`config.mk`:
```
export PLATFORM = ihp-sg13g2
export DESIGN_NAME = pipeline24_result_collector
export DESIGN_NICKNAME = d
export VERILOG_FILES = /design/src/rtl/pipeline24_result_collector.sv
export SDC_FILE = /design/constraint.sdc
export NUM_CORES = 1
export LEC_CHECK = 0
export BUFFER_PORTS_ARGS = -buffer_cell sg13g2_buf_4
export CAP_MARGIN = 5
export CORE_AREA = 20 20 385 351
export DETAILED_ROUTE_END_ITERATION = 7
export DIE_AREA = 0 0 405 371
export HOLD_SLACK_MARGIN = 0.1
export SLEW_MARGIN = 20
export SYNTH_ARGS = -nofsm -noshare
export SYNTH_HDL_FRONTEND = slang
export SYNTH_SLANG_ARGS = --single-unit
```
`constraint.sdc`:
```
create_clock -name clk -period 1.8 [get_ports clk]
set_clock_uncertainty 0.05 [all_clocks]
set_input_delay 0.36 -clock clk [delete_from_list [all_inputs] [get_ports clk]]
set_output_delay 0.36 -clock clk [all_outputs]
set_load 0.1 [all_outputs]
```
`src/rtl/pipeline24_result_collector.sv`:
```
// Result collector for the 24-permutation pack: grabs each pending result after a fixed latency,
// tags it with a sequence index, and buffers it in a 4-entry show-ahead FIFO toward the host.
module pipeline24_result_collector #(
  parameter int SUM_WIDTH    = 50,
  parameter int COUNT_WIDTH  = 15,
  parameter int GRAB_LATENCY = 2
) (
  input  logic                   clk,
  input  logic                   rst,
  input  logic                   resultsAvailable,
  input  logic [SUM_WIDTH-1:0]   pcoeffSum,
  input  logic [COUNT_WIDTH-1:0] pcoeffCount,
  input  logic                   eccStatus,
  output logic                   grabResults,
  output logic                   outValid,
  input  logic                   outReady,
  output logic [SUM_WIDTH-1:0]   outSum,
  output logic [COUNT_WIDTH-1:0] outCount,
  output logic [15:0]            outIndex,
  output logic                   outEcc,
  output logic                   eccSeen,
  output logic [15:0]            eccErrorCount,
  output logic [31:0]            resultsCollected
);

  typedef enum logic [1:0] {S_IDLE, S_GRAB, S_WAIT, S_CAPTURE} state_t;

  typedef struct packed {
    logic [SUM_WIDTH-1:0]   sum;
    logic [COUNT_WIDTH-1:0] count;
    logic                   ecc;
    logic [15:0]            idx;
  } entry_t;

  localparam logic [3:0] WAIT_LOAD = 4'(GRAB_LATENCY - 1);

  state_t      state_q;
  logic [3:0]  wait_cnt_q;
  logic        grab_q;

  entry_t      mem_q [4];
  entry_t      head_q, head_d, wr_entry;
  logic [1:0]  wr_ptr_q, wr_ptr_d, rd_ptr_q, rd_ptr_d;
  logic [2:0]  count_q, count_d;
  logic        push, pop;

  logic [15:0] seq_q, seq_d;
  logic        ecc_seen_q, ecc_seen_d;
  logic [15:0] ecc_cnt_q, ecc_cnt_d;
  logic [31:0] collected_q, collected_d;

  // The space check at IDLE guarantees the later CAPTURE write finds a free slot,
  // since only pops can happen while the grab is in flight.
  always_ff @(posedge clk or negedge rst) begin
    if (!rst) begin
      state_q    <= S_IDLE;
      wait_cnt_q <= '0;
      grab_q     <= 1'b0;
    end else begin
      grab_q <= 1'b0;
      case (state_q)
        S_IDLE: begin
          if (resultsAvailable && (count_q < 3'd4)) begin
            state_q <= S_GRAB;
            grab_q  <= 1'b1;
          end
        end
        S_GRAB: begin
          wait_cnt_q <= WAIT_LOAD;
          state_q    <= (GRAB_LATENCY == 1) ? S_CAPTURE : S_WAIT;
        end
        S_WAIT: begin
          if (wait_cnt_q <= 4'd1) state_q <= S_CAPTURE;
          else                    wait_cnt_q <= wait_cnt_q - 4'd1;
        end
        S_CAPTURE: state_q <= S_IDLE;
        default:   state_q <= S_IDLE;
      endcase
    end
  end

  assign push     = (state_q == S_CAPTURE);
  assign pop      = (count_q != 3'd0) && outReady;
  assign wr_entry = '{sum: pcoeffSum, count: pcoeffCount, ecc: eccStatus, idx: seq_q};

  // NOTE: every signal gets a default first, so no path through this block can infer a latch.
  always_comb begin
    wr_ptr_d    = wr_ptr_q + {1'b0, push};
    rd_ptr_d    = rd_ptr_q + {1'b0, pop};
    count_d     = count_q + {2'b00, push} - {2'b00, pop};
    head_d      = head_q;
    seq_d       = seq_q;
    ecc_seen_d  = ecc_seen_q;
    ecc_cnt_d   = ecc_cnt_q;
    collected_d = collected_q;

    // Head register keeps the last head value once the FIFO drains.
    if (count_d != 3'd0) begin
      if ((count_q - {2'b00, pop}) == 3'd0) head_d = wr_entry;
      else                                  head_d = mem_q[rd_ptr_d];
    end

    if (push) begin
      seq_d       = seq_q + 16'd1;
      collected_d = collected_q + 32'd1;
      if (eccStatus) begin
        ecc_seen_d = 1'b1;
        if (ecc_cnt_q != 16'hFFFF) ecc_cnt_d = ecc_cnt_q + 16'd1;
      end
    end
  end

  // NOTE: sequential state uses non-blocking assignments so every register samples pre-edge values.
  always_ff @(posedge clk or negedge rst) begin
    if (!rst) begin
      wr_ptr_q    <= '0;
      rd_ptr_q    <= '0;
      count_q     <= '0;
      head_q      <= '0;
      seq_q       <= '0;
      ecc_seen_q  <= 1'b0;
      ecc_cnt_q   <= '0;
      collected_q <= '0;
    end else begin
      wr_ptr_q    <= wr_ptr_d;
      rd_ptr_q    <= rd_ptr_d;
      count_q     <= count_d;
      head_q      <= head_d;
      seq_q       <= seq_d;
      ecc_seen_q  <= ecc_seen_d;
      ecc_cnt_q   <= ecc_cnt_d;
      collected_q <= collected_d;
    end
  end

  // NOTE: the storage array has no reset; only slots between the pointers are ever read.
  always_ff @(posedge clk) begin
    if (push) mem_q[wr_ptr_q] <= wr_entry;
  end

  assign grabResults      = grab_q;
  assign outValid         = (count_q != 3'd0);
  assign outSum           = head_q.sum;
  assign outCount         = head_q.count;
  assign outIndex         = head_q.idx;
  assign outEcc           = head_q.ecc;
  assign eccSeen          = ecc_seen_q;
  assign eccErrorCount    = ecc_cnt_q;
  assign resultsCollected = collected_q;

endmodule

```
==> flow_metrics.env, run 1 <==
export IMPL_die_x_um=405
export IMPL_critPathArrivalTime_ns=1.81
export IMPL_ant_nets=0
export IMPL_final_util_pct=42.7
export IMPL_max_stage_delay_ns=0.27
export IMPL_viasPerCell=5.93
export IMPL_cts_tree="done"
export IMPL_worstSetupPathType="register to register"
export IMPL_crit_required_ns=1.96
export IMPL_violations="max-fanout violations"
export IMPL_cp_num_cells=6
export IMPL_yosys_area_top_type="dfrbpq_1"
export IMPL_h_tree_depth=4
export IMPL_diodes=0
export IMPL_finalSetupViolations=0
export IMPL_ff2ff_setup_slack_ns=0.15
export IMPL_worstMarginPinSlew_ns=0.334
export IMPL_syn_area_per_cell_sq_um=20.8
export IMPL_path_clk_slew_ns=0.02
export IMPL_hold_violations=0
export IMPL_p_leak_nw=4620
export IMPL_clockBufferDepth=3
export IMPL_drc=0
export IMPL_vdd_ir_drop_max_mv=11.7
export IMPL_dpl_hpwl_mm=64.2
export IMPL_slew_headroom_pct=86.7
export IMPL_gp_congestion=0.506
export IMPL_antenna_found_initial=0
export IMPL_synth_warnings=1
export IMPL_overflow=0
export IMPL_placed_area_sq_mm=0.0468
export IMPL_startpoint_type="register"
export IMPL_crit_chain="nand2_1 -> buf_1 -> nor3_1 -> buf_1 -> buf_1 -> mux2_1"
export IMPL_worstReg2RegStart="state_q[0]"
export IMPL_drv_fanout=1
export IMPL_min_delay_start="resultsAvailable"
export IMPL_root_buffer="buf_16"
export IMPL_grt_max_degree=17
export IMPL_rows=86
export IMPL_power_density_mw_per_mm2=958
export IMPL_fin_crit_ns=1.65
export IMPL_worstRegToRegCells=6
export IMPL_status="finished, violations left"
export IMPL_crit_top_cell="buf_1"
export IMPL_coreArea_sq_mm=0.119
export IMPL_first_global_vias=16890
export IMPL_ys_types=36
export IMPL_initial_utilization_pct=35.0
export IMPL_dr_total_vias=15533
export IMPL_grt_pass1_wl_mm=125
export IMPL_crit_buf_inv=3
export IMPL_multi_input_area_sq_mm=0.0151
export IMPL_cts_sinks=489
export IMPL_postSynthCellCount=1995
export IMPL_area_delta_synth_final_pct=21.7
export IMPL_pin_count=203
export IMPL_ys_seq_area_share_pct=57.6
export IMPL_r2r_end="mem_q[0][16]"
export IMPL_insertion_delay_ns=0.33
export IMPL_wl_per_cell_um=31.6
export IMPL_design_area_sq_mm=0.0506
export IMPL_wl_metal3_mm=38.4
export IMPL_cp_max_fo=8
export IMPL_critical_path_endpoint_type="register"
export IMPL_cts_hold_buf=0
export IMPL_critical_path_top_delay_family="buffers and inverters"
export IMPL_synth_area_sq_mm=0.0416
export IMPL_wirelength_mm=82.8
export IMPL_track_usage_pct=7.14
export IMPL_synth_area_top_cells="dfrbpq_1 (58%), mux2_1 (14%), o21ai_1 (5.3%)"
export IMPL_crit_slowest_cell="buf_1"
export IMPL_numPortBuffers=202
export IMPL_first_pass_iters=4
export IMPL_hold_path_end="grabResults"
export IMPL_max_freq_mhz=607
export IMPL_die_h_um=371
export IMPL_n_tap_cell=0
export IMPL_netlist_area_leader_share_pct=57.6
export IMPL_holdCritPathClass="input pin to register"
export IMPL_nets=2686
export IMPL_fin_crit_sh_pct=91.6
export IMPL_drt_initial_drc_count=842
export IMPL_final_layout_size_suffix_gt1_share_pct=14.4
export IMPL_rsz0062_at_grt="false"
export IMPL_metal4RoutedLength_um=892
export IMPL_die_area_sq_mm=0.150
export IMPL_pre_cts_ws_ns=-0.0174
export IMPL_setup_slack_ns=0.152
export IMPL_highest_layer="Metal4"
export IMPL_whs_path_depth=3
export IMPL_fillCellCount=6859
export IMPL_seq_area_sq_mm=0.0240
export IMPL_synth_seq_cells=489
export IMPL_maxCapViolCount=0
export IMPL_wl_metal2_mm=43.5
export IMPL_finalSetupTns_ns=0
export IMPL_numCtsBuffers=79
export IMPL_slew_violations=0
==> worst max-delay path by stage <==
| stage | start | endpoint |
|---|---|---|
| 2_1_floorplan | resultsCollected[0] | resultsCollected[25] |
| 3_3_place_gp | outReady | outCount[8] |
| 3_5_place_dp | outReady | outSum[37] |
| 4_1_cts | count_q[2] | outSum[17] |
| 5_1_grt | resultsCollected[0] | resultsCollected[29] |
| 6_report | state_q[0] | mem_q[0][16] |
==> worst register-to-register path: cells and delay by family, from the launching register on <==
family	cells	stage delay [ns]
and+or+nand+nor	2	0.32
muxes	1	0.21
DFF	1	0.25
buffers and inverters	3	0.71
==> where the power goes <==
part	switching [mW]	total (mW)	internal, mW
combinational	9.42	15.9	6.52
clock	3.33	9.95	6.62
sequential	1.69	22.6	20.9
==> what timing repair did <==
action / 4_1_cts / 5_1_grt
gates resized for setup: 0 / 4
setup buffers: 0 / 1
setup endpoints to repair: 0 / 21
==> registers in the layout, summed over array words and instances (netlist names), 3 cells and up <==
name and cells:
count_q 3, eccErrorCount 16, mem_q 328, outCount 15, outIndex 16, outSum 50, resultsCollected 32, seq_q 16
wait_cnt_q 4
==> per-stage QoR <==
step / total power, mW / cells / hold WS (ns)
floorplan: 33.9 / 2322 / 0.214
global placement: 38.3 / 2533 / 0.221
detailed placement: 38.6 / 2534 / 0.228
CTS: 48.7 / 2617 / 0.117
global route: 50.6 / 2618 / 0.101
finish: 48.4 / 2618 / 0.176
==> layout by cell type, fill, tap and decap left out, types with 2 or more instances in the layout <==
| cell | n |
|---|---|
| a21o_1 | 2 |
| a21oi_1 | 39 |
| a221oi_1 | 70 |
| a22oi_1 | 3 |
| and2_1 | 19 |
| and3_1 | 16 |
| and4_1 | 7 |
| buf_1 | 186 |
| buf_16 | 82 |
| buf_2 | 52 |
| buf_4 | 213 |
| buf_8 | 18 |
| dfrbpq_1 | 489 |
| inv_1 | 22 |
| mux2_1 | 328 |
| nand2_1 | 98 |
| nand2b_1 | 76 |
| nand3_1 | 42 |
| nand3b_1 | 71 |
| nand4_1 | 12 |
| nor2_1 | 86 |
| nor2_2 | 2 |
| nor2b_1 | 4 |
| nor3_1 | 15 |
| nor3_2 | 3 |
| nor4_1 | 3 |
| nor4_2 | 4 |
| o21ai_1 | 243 |
| or2_1 | 2 |
| or3_1 | 2 |
| or4_1 | 12 |
| tiehi | 328 |
| xnor2_1 | 45 |
| xor2_1 | 22 |
==> synthesized netlist by cell type, drive strengths merged <==
cell type and n:
xor2 22, and4 7, nor2 88, a21oi 39
dfrbpq 489, or3 2, or4 12, a22oi 3
and2 19, inv 22, tiehi 1, or2 2
nand3b 71, nor3 18, a221oi 70, nor4 7
buf 256, nand2b 76, and3 16, o21ai 243
a21o 2, nand4 12, nor2b 5, xnor2 45
nand3 42, nand2 98, mux2 328
==> layout make-up <==
cell class                 count  share of cell area [%]
clock buffer                  82                    7.35
clock inverter                 1                  0.0108
inverter                      22                   0.240
multi-input combinational   1227                    29.8
sequential                   489                    47.4
tie                          328                    4.71
timing repair buffer         469                    10.6
==> logic make-up (layout without fill, tap and decap cells) <==
logic type             Yosys count  after routing  synth area share [%]
multiplexers                   328            328                  14.3
buffers and inverters          278            574                  6.09
AND/OR/NAND/NOR                475            475                  10.8
flip-flops                     489            489                  57.6
XOR/XNOR                        67             67                  2.34
other                            1            328                0.0175
AO/OA/AOI/OAI                  357            357                  8.74
==> routing by layer <==
metal | GRT usage [%] | up-vias
Metal2 | 17.0 | 7133
Metal1 | - | 8248
Metal4 | 0.0587 | 0
Metal5 | 0 | -
Metal3 | 12.0 | 152
No activity file was read; power rests on OpenSTA's default activity.
==> run 2, diff against run 1 <==
Settings changed: BUFFER_PORTS_ARGS -buffer_cell sg13g2_buf_4 to unset, DONT_BUFFER_PORTS set to 1.
==> flow_metrics.env, run 2 (synthesis results as in run 1) <==
export IMPL_holdCritPathClass="input pin to asynchronous set/reset pin"
export IMPL_clockBufferDepth=3
export IMPL_max_stage_delay_ns=0.23
export IMPL_cts_resized=0
export IMPL_wl_per_cell_um=34.3
export IMPL_cts_hold_buf=77
export IMPL_grt_pass1_wl_mm=128
export IMPL_worstRegToRegCells=10
export IMPL_first_pass_iters=4
export IMPL_critPathArrivalTime_ns=1.84
export IMPL_slew_headroom_pct=79.1
export IMPL_cts_setup_buffers=0
export IMPL_p_int_mw=33.1
export IMPL_largest_reg_flops=328
export IMPL_wirelength_mm=86.7
export IMPL_gp_congestion=0.507
export IMPL_root_buffer="buf_16"
export IMPL_power_density_mw_per_mm2=965
export IMPL_worstSetupPathType="register to register"
export IMPL_design_area_sq_mm=0.0492
export IMPL_metal4RoutedLength_mm=1.81
export IMPL_startpoint_type="register"
export IMPL_coreArea_sq_mm=0.119
export IMPL_highest_layer="Metal5"
export IMPL_numCtsBuffers=79
export IMPL_fin_crit_sh_pct=94.5
export IMPL_swShare_pct=30.3
export IMPL_cp_num_cells=10
export IMPL_status="finished, violations left"
export IMPL_fin_crit_ns=1.70
export IMPL_wl_metal2_mm=44.2
export IMPL_regMostFlops="mem_q"
export IMPL_overflow=0
export IMPL_critical_path_top_delay_family="buffers and inverters"
export IMPL_cp_max_fo=8
export IMPL_cts_sinks=489
export IMPL_crit_required_ns=1.94
export IMPL_grt_max_degree=162
export IMPL_insertion_delay_ns=0.32
export IMPL_clockPowerShare_pct=21.1
export IMPL_stdcell_count=2529
export IMPL_p_leak_nw=4700
export IMPL_pin_count=203
export IMPL_finalSetupViolations=0
export IMPL_h_tree_depth=4
export IMPL_drc=0
export IMPL_placed_area_sq_mm=0.0441
export IMPL_nets=2590
export IMPL_max_freq_mhz=588
export IMPL_sequentialPowerShare_pct=54.1
export IMPL_dpl_cell_count=2359
export IMPL_n_tap_cell=0
export IMPL_drv_fanout=1
export IMPL_dpl_hpwl_mm=61.7
export IMPL_finalSetupTns_ns=0
export IMPL_final_layout_size_suffix_gt1_share_pct=6.50
export IMPL_violations="max-fanout violations"
export IMPL_crit_slowest_cell="dfrbpq_1"
export IMPL_worstMarginPinSlew_ns=0.523
export IMPL_switching_power_mw=14.4
export IMPL_cts_tree="done"
export IMPL_maxCapViolCount=0
export IMPL_crit_chain="nor3_2 -> inv_2 -> and2_1 -> xnor2_1 -> nor3_2 -> buf_8 -> buf_2 -> buf_1 -> buf_1 -> a221oi_1"
export IMPL_viasPerCell=6.14
export IMPL_wl_metal3_mm=40.6
export IMPL_rows=86
export IMPL_drt_initial_drc_count=754
export IMPL_antenna_found_initial=1
export IMPL_die_x_um=405
export IMPL_critical_path_endpoint_type="register"
export IMPL_die_area_sq_mm=0.150
export IMPL_area_delta_synth_final_pct=18.3
export IMPL_hold_ws_ns=0.117
export IMPL_track_usage_pct=7.42
export IMPL_initial_utilization_pct=35.0
export IMPL_first_global_vias=16592
export IMPL_rsz0062_at_grt="false"
export IMPL_slew_violations=0
export IMPL_comb_power_share_pct=24.8
export IMPL_path_clk_slew_ns=0.02
export IMPL_dr_total_vias=15530
export IMPL_final_cell_mix="dfrbpq_1 (489), mux2_1 (328), tiehi (328)"
export IMPL_vdd_ir_drop_max_mv=26.6
export IMPL_final_common_cell="dfrbpq_1"
export IMPL_numPortBuffers=0
export IMPL_hold_violations=0
export IMPL_crit_buf_inv=5
export IMPL_ant_nets=0
export IMPL_die_h_um=371
run 2: per-stage QoR:
stage	utilization [%]	setup slack (ns)	power, mW
CTS	41.4	0.144	47.6
global route	41.4	0.0142	49.5
global placement	37.2	0.156	36.9
detailed placement	37.2	0.0258	37.4
finish	41.4	0.0989	47.4
floorplan	-	0.0245	33.9
run 2: power groups by stage:
stage | Clock (mW) | Combinational, mW | Sequential (mW)
finish | 9.99 | 11.8 | 25.7
global route | 10.5 | 12.9 | 26.0
CTS | 10.1 | 11.8 | 25.7
detailed placement | 0 | 11.5 | 25.8
global placement | 0 | 11.2 | 25.7
floorplan | 0 | 8.66 | 25.3
run 2: per-layer routing:
metal / GRT usage, % / vias to the layer above
Metal5: 0 / -
Metal4: 0.224 / 4
Metal1: - / 8065
Metal2: 17.2 / 7228
Metal3: 12.7 / 233
run 2: final cells by class:
cell class | count | area, sq um
tie cells | 328 | 2380
multi-input cells | 1227 | 15100
clock inverters | 1 | 5.44
clock buffers | 82 | 3720
repair buffers | 373 | 3860
fillers | 6861 | 69400
diodes | 7 | 38.1
inverters | 22 | 122
flip-flops and latches | 489 | 24000
run 2: worst paths after layout:
check / slack, ns / endpoint / start
min: 0.12 / resultsCollected[31] / rst
max in group asynchronous: 1.38 / outSum[0] / rst
max: 0.1 / outCount[0] / count_q[2]
min in group clk: 0.13 / mem_q[2][44] / pcoeffSum[12]
min reg2reg: 0.26 / wait_cnt_q[3] / wait_cnt_q[3]
max reg2reg: 0.1 / outCount[0] / count_q[2]
run 2: worst reg2reg max path: stages (launching register included):
cell	delay (ns)
dfrbpq_1	0.23
nor3_2	0.17
inv_2	0.08
and2_1	0.12
xnor2_1	0.15
nor3_2	0.21
buf_8	0.17
buf_2	0.10
buf_1	0.14
buf_1	0.10
a221oi_1	0.06
==> run 3, diff against run 2 <==
Settings changed: CORE_AREA 20 20 385 351 to 20 20 303 447, DIE_AREA 0 0 405 371 to 0 0 323 467.
==> flow_metrics.env, run 3 (synthesis results as in run 1) <==
export IMPL_status="finished, violations left"
export IMPL_violations="max-fanout violations"
export IMPL_worstSetupPathType="register to register"
export IMPL_total_power_mw=47.4
export IMPL_overflow=0
export IMPL_final_cell_mix="dfrbpq_1 (488), mux2_1 (328), tiehi (328)"
export IMPL_track_usage_pct=7.33
export IMPL_ff2ff_setup_slack_ns=0.15
export IMPL_p_int_mw=33.1
export IMPL_gp_congestion=0.498
export IMPL_rows=112
export IMPL_fin_crit_ns=1.65
export IMPL_die_x_um=323
export IMPL_cts_tree="done"
export IMPL_ant_nets=0
export IMPL_slew_violations=0
export IMPL_first_pass_iters=4
export IMPL_slew_headroom_pct=77.5
export IMPL_critical_path_endpoint_type="register"
export IMPL_final_layout_size_suffix_gt1_share_pct=6.87
export IMPL_dpl_hpwl_mm=61.7
export IMPL_pin_count=203
export IMPL_final_common_cell="dfrbpq_1"
export IMPL_power_density_mw_per_mm2=966
export IMPL_n_tap_cell=0
export IMPL_drt_initial_drc_count=865
export IMPL_clockBufferDepth=3
export IMPL_path_clk_slew_ns=0.03
export IMPL_drc=0
export IMPL_cts_setup_buffers=0
export IMPL_fin_crit_sh_pct=91.5
export IMPL_stdcell_count=2521
export IMPL_drv_fanout=1
export IMPL_vdd_ir_drop_max_mv=9.51
export IMPL_dpl_cell_count=2366
export IMPL_sequentialPowerShare_pct=54.2
export IMPL_h_tree_depth=4
export IMPL_antenna_found_initial=0
export IMPL_finalSetupViolations=0
export IMPL_nets=2586
export IMPL_clockPowerShare_pct=21.1
export IMPL_wirelength_mm=85.4
export IMPL_die_area_sq_mm=0.151
export IMPL_placed_area_sq_mm=0.0442
export IMPL_design_area_sq_mm=0.0491
export IMPL_hold_violations=0
export IMPL_holdCritPathClass="input pin to asynchronous set/reset pin"
export IMPL_swShare_pct=30.1
export IMPL_pre_cts_ws_ns=-0.0217
export IMPL_critPathArrivalTime_ns=1.80
export IMPL_setup_slack_ns=0.154
export IMPL_wl_per_cell_um=33.9
export IMPL_grt_max_degree=157
export IMPL_max_freq_mhz=607
export IMPL_cp_max_fo=8
export IMPL_initial_utilization_pct=34.7
export IMPL_maxCapViolCount=0
export IMPL_numCtsBuffers=79
export IMPL_startpoint_type="register"
export IMPL_area_delta_synth_final_pct=18.0
export IMPL_numPortBuffers=0
export IMPL_switching_power_mw=14.3
export IMPL_insertion_delay_ns=0.32
export IMPL_first_global_vias=16180
export IMPL_viasPerCell=6.27
export IMPL_p_leak_nw=4750
export IMPL_dr_total_vias=15819
export IMPL_crit_required_ns=1.95
export IMPL_regMostFlops="mem_q"
export IMPL_root_buffer="buf_16"
export IMPL_die_h_um=467
export IMPL_grt_pass1_wl_mm=126
export IMPL_worstMarginPinSlew_ns=0.563
export IMPL_coreArea_sq_mm=0.120
export IMPL_cts_sinks=489
export IMPL_rsz0062_at_grt="false"
export IMPL_comb_power_share_pct=24.7
export IMPL_largest_reg_flops=328
[run 3: worst paths after layout]
check | to | from | depth (start not counted)
worst max register to register | mem_q[1][33] | state_q[0] | 7
worst max-delay path | mem_q[1][33] | state_q[0] | 7
worst min-delay path | resultsCollected[24] | rst | 0
min in group clk | mem_q[0][65] | pcoeffSum[33] | 1
max in group asynchronous | resultsCollected[30] | rst | 1
worst min register to register | wait_cnt_q[3] | wait_cnt_q[3] | 2
[run 3: metal layers]
layer	vias up	track usage (%)	wire (um)
Metal3	299	10.9	35400
Metal2	7429	19.1	48000
Metal5	-	0	2
Metal4	2	0.0815	2040
Metal1	8089	-	-
[run 3: critical path: stages (launching register included)]
cell      delay (ns)
dfrbpq_1        0.26
and2_2          0.22
nand2_1         0.10
nor2_1          0.16
buf_1           0.19
buf_4           0.17
buf_2           0.17
mux2_1          0.19
[run 3: power by group through the flow]
stage | sequential (mW) | clock (mW) | combinational (mW)
global placement | 25.8 | 0 | 11.3
floorplan | 25.3 | 0 | 8.66
detailed placement | 25.9 | 0 | 11.5
global route | 26.1 | 10.5 | 12.9
finish | 25.7 | 9.98 | 11.7
CTS | 25.8 | 10.1 | 11.8
[run 3: final cells by class]
cell class	count	area [sq um]
tie	328	2380
fill	7070	70600
inverter	22	122
clock inverter	1	5.44
sequential	489	24000
multi-input combinational	1227	15100
clock buffer	82	3720
timing repair buffer	369	3790
antenna	3	16.3
[run 3: through the flow]
step | util (%) | hold WS, ns | TNS, ns
after global routing | 41.0 | 0.105 | 0
after floorplan | - | 0.214 | 0
after global placement | 36.9 | 0.226 | 0
after detailed placement | 36.9 | 0.248 | -0.0572
after CTS | 41.0 | 0.103 | 0
final | 41.0 | 0.108 | 0
[run 3: what timing repair did]
| action | CTS | global route |
|---|---|---|
| hold endpoints to repair | 272 | 0 |
| resized for setup | 0 | 4 |
| hold buffers | 69 | 0 |
| setup endpoints to repair | 0 | 67 |
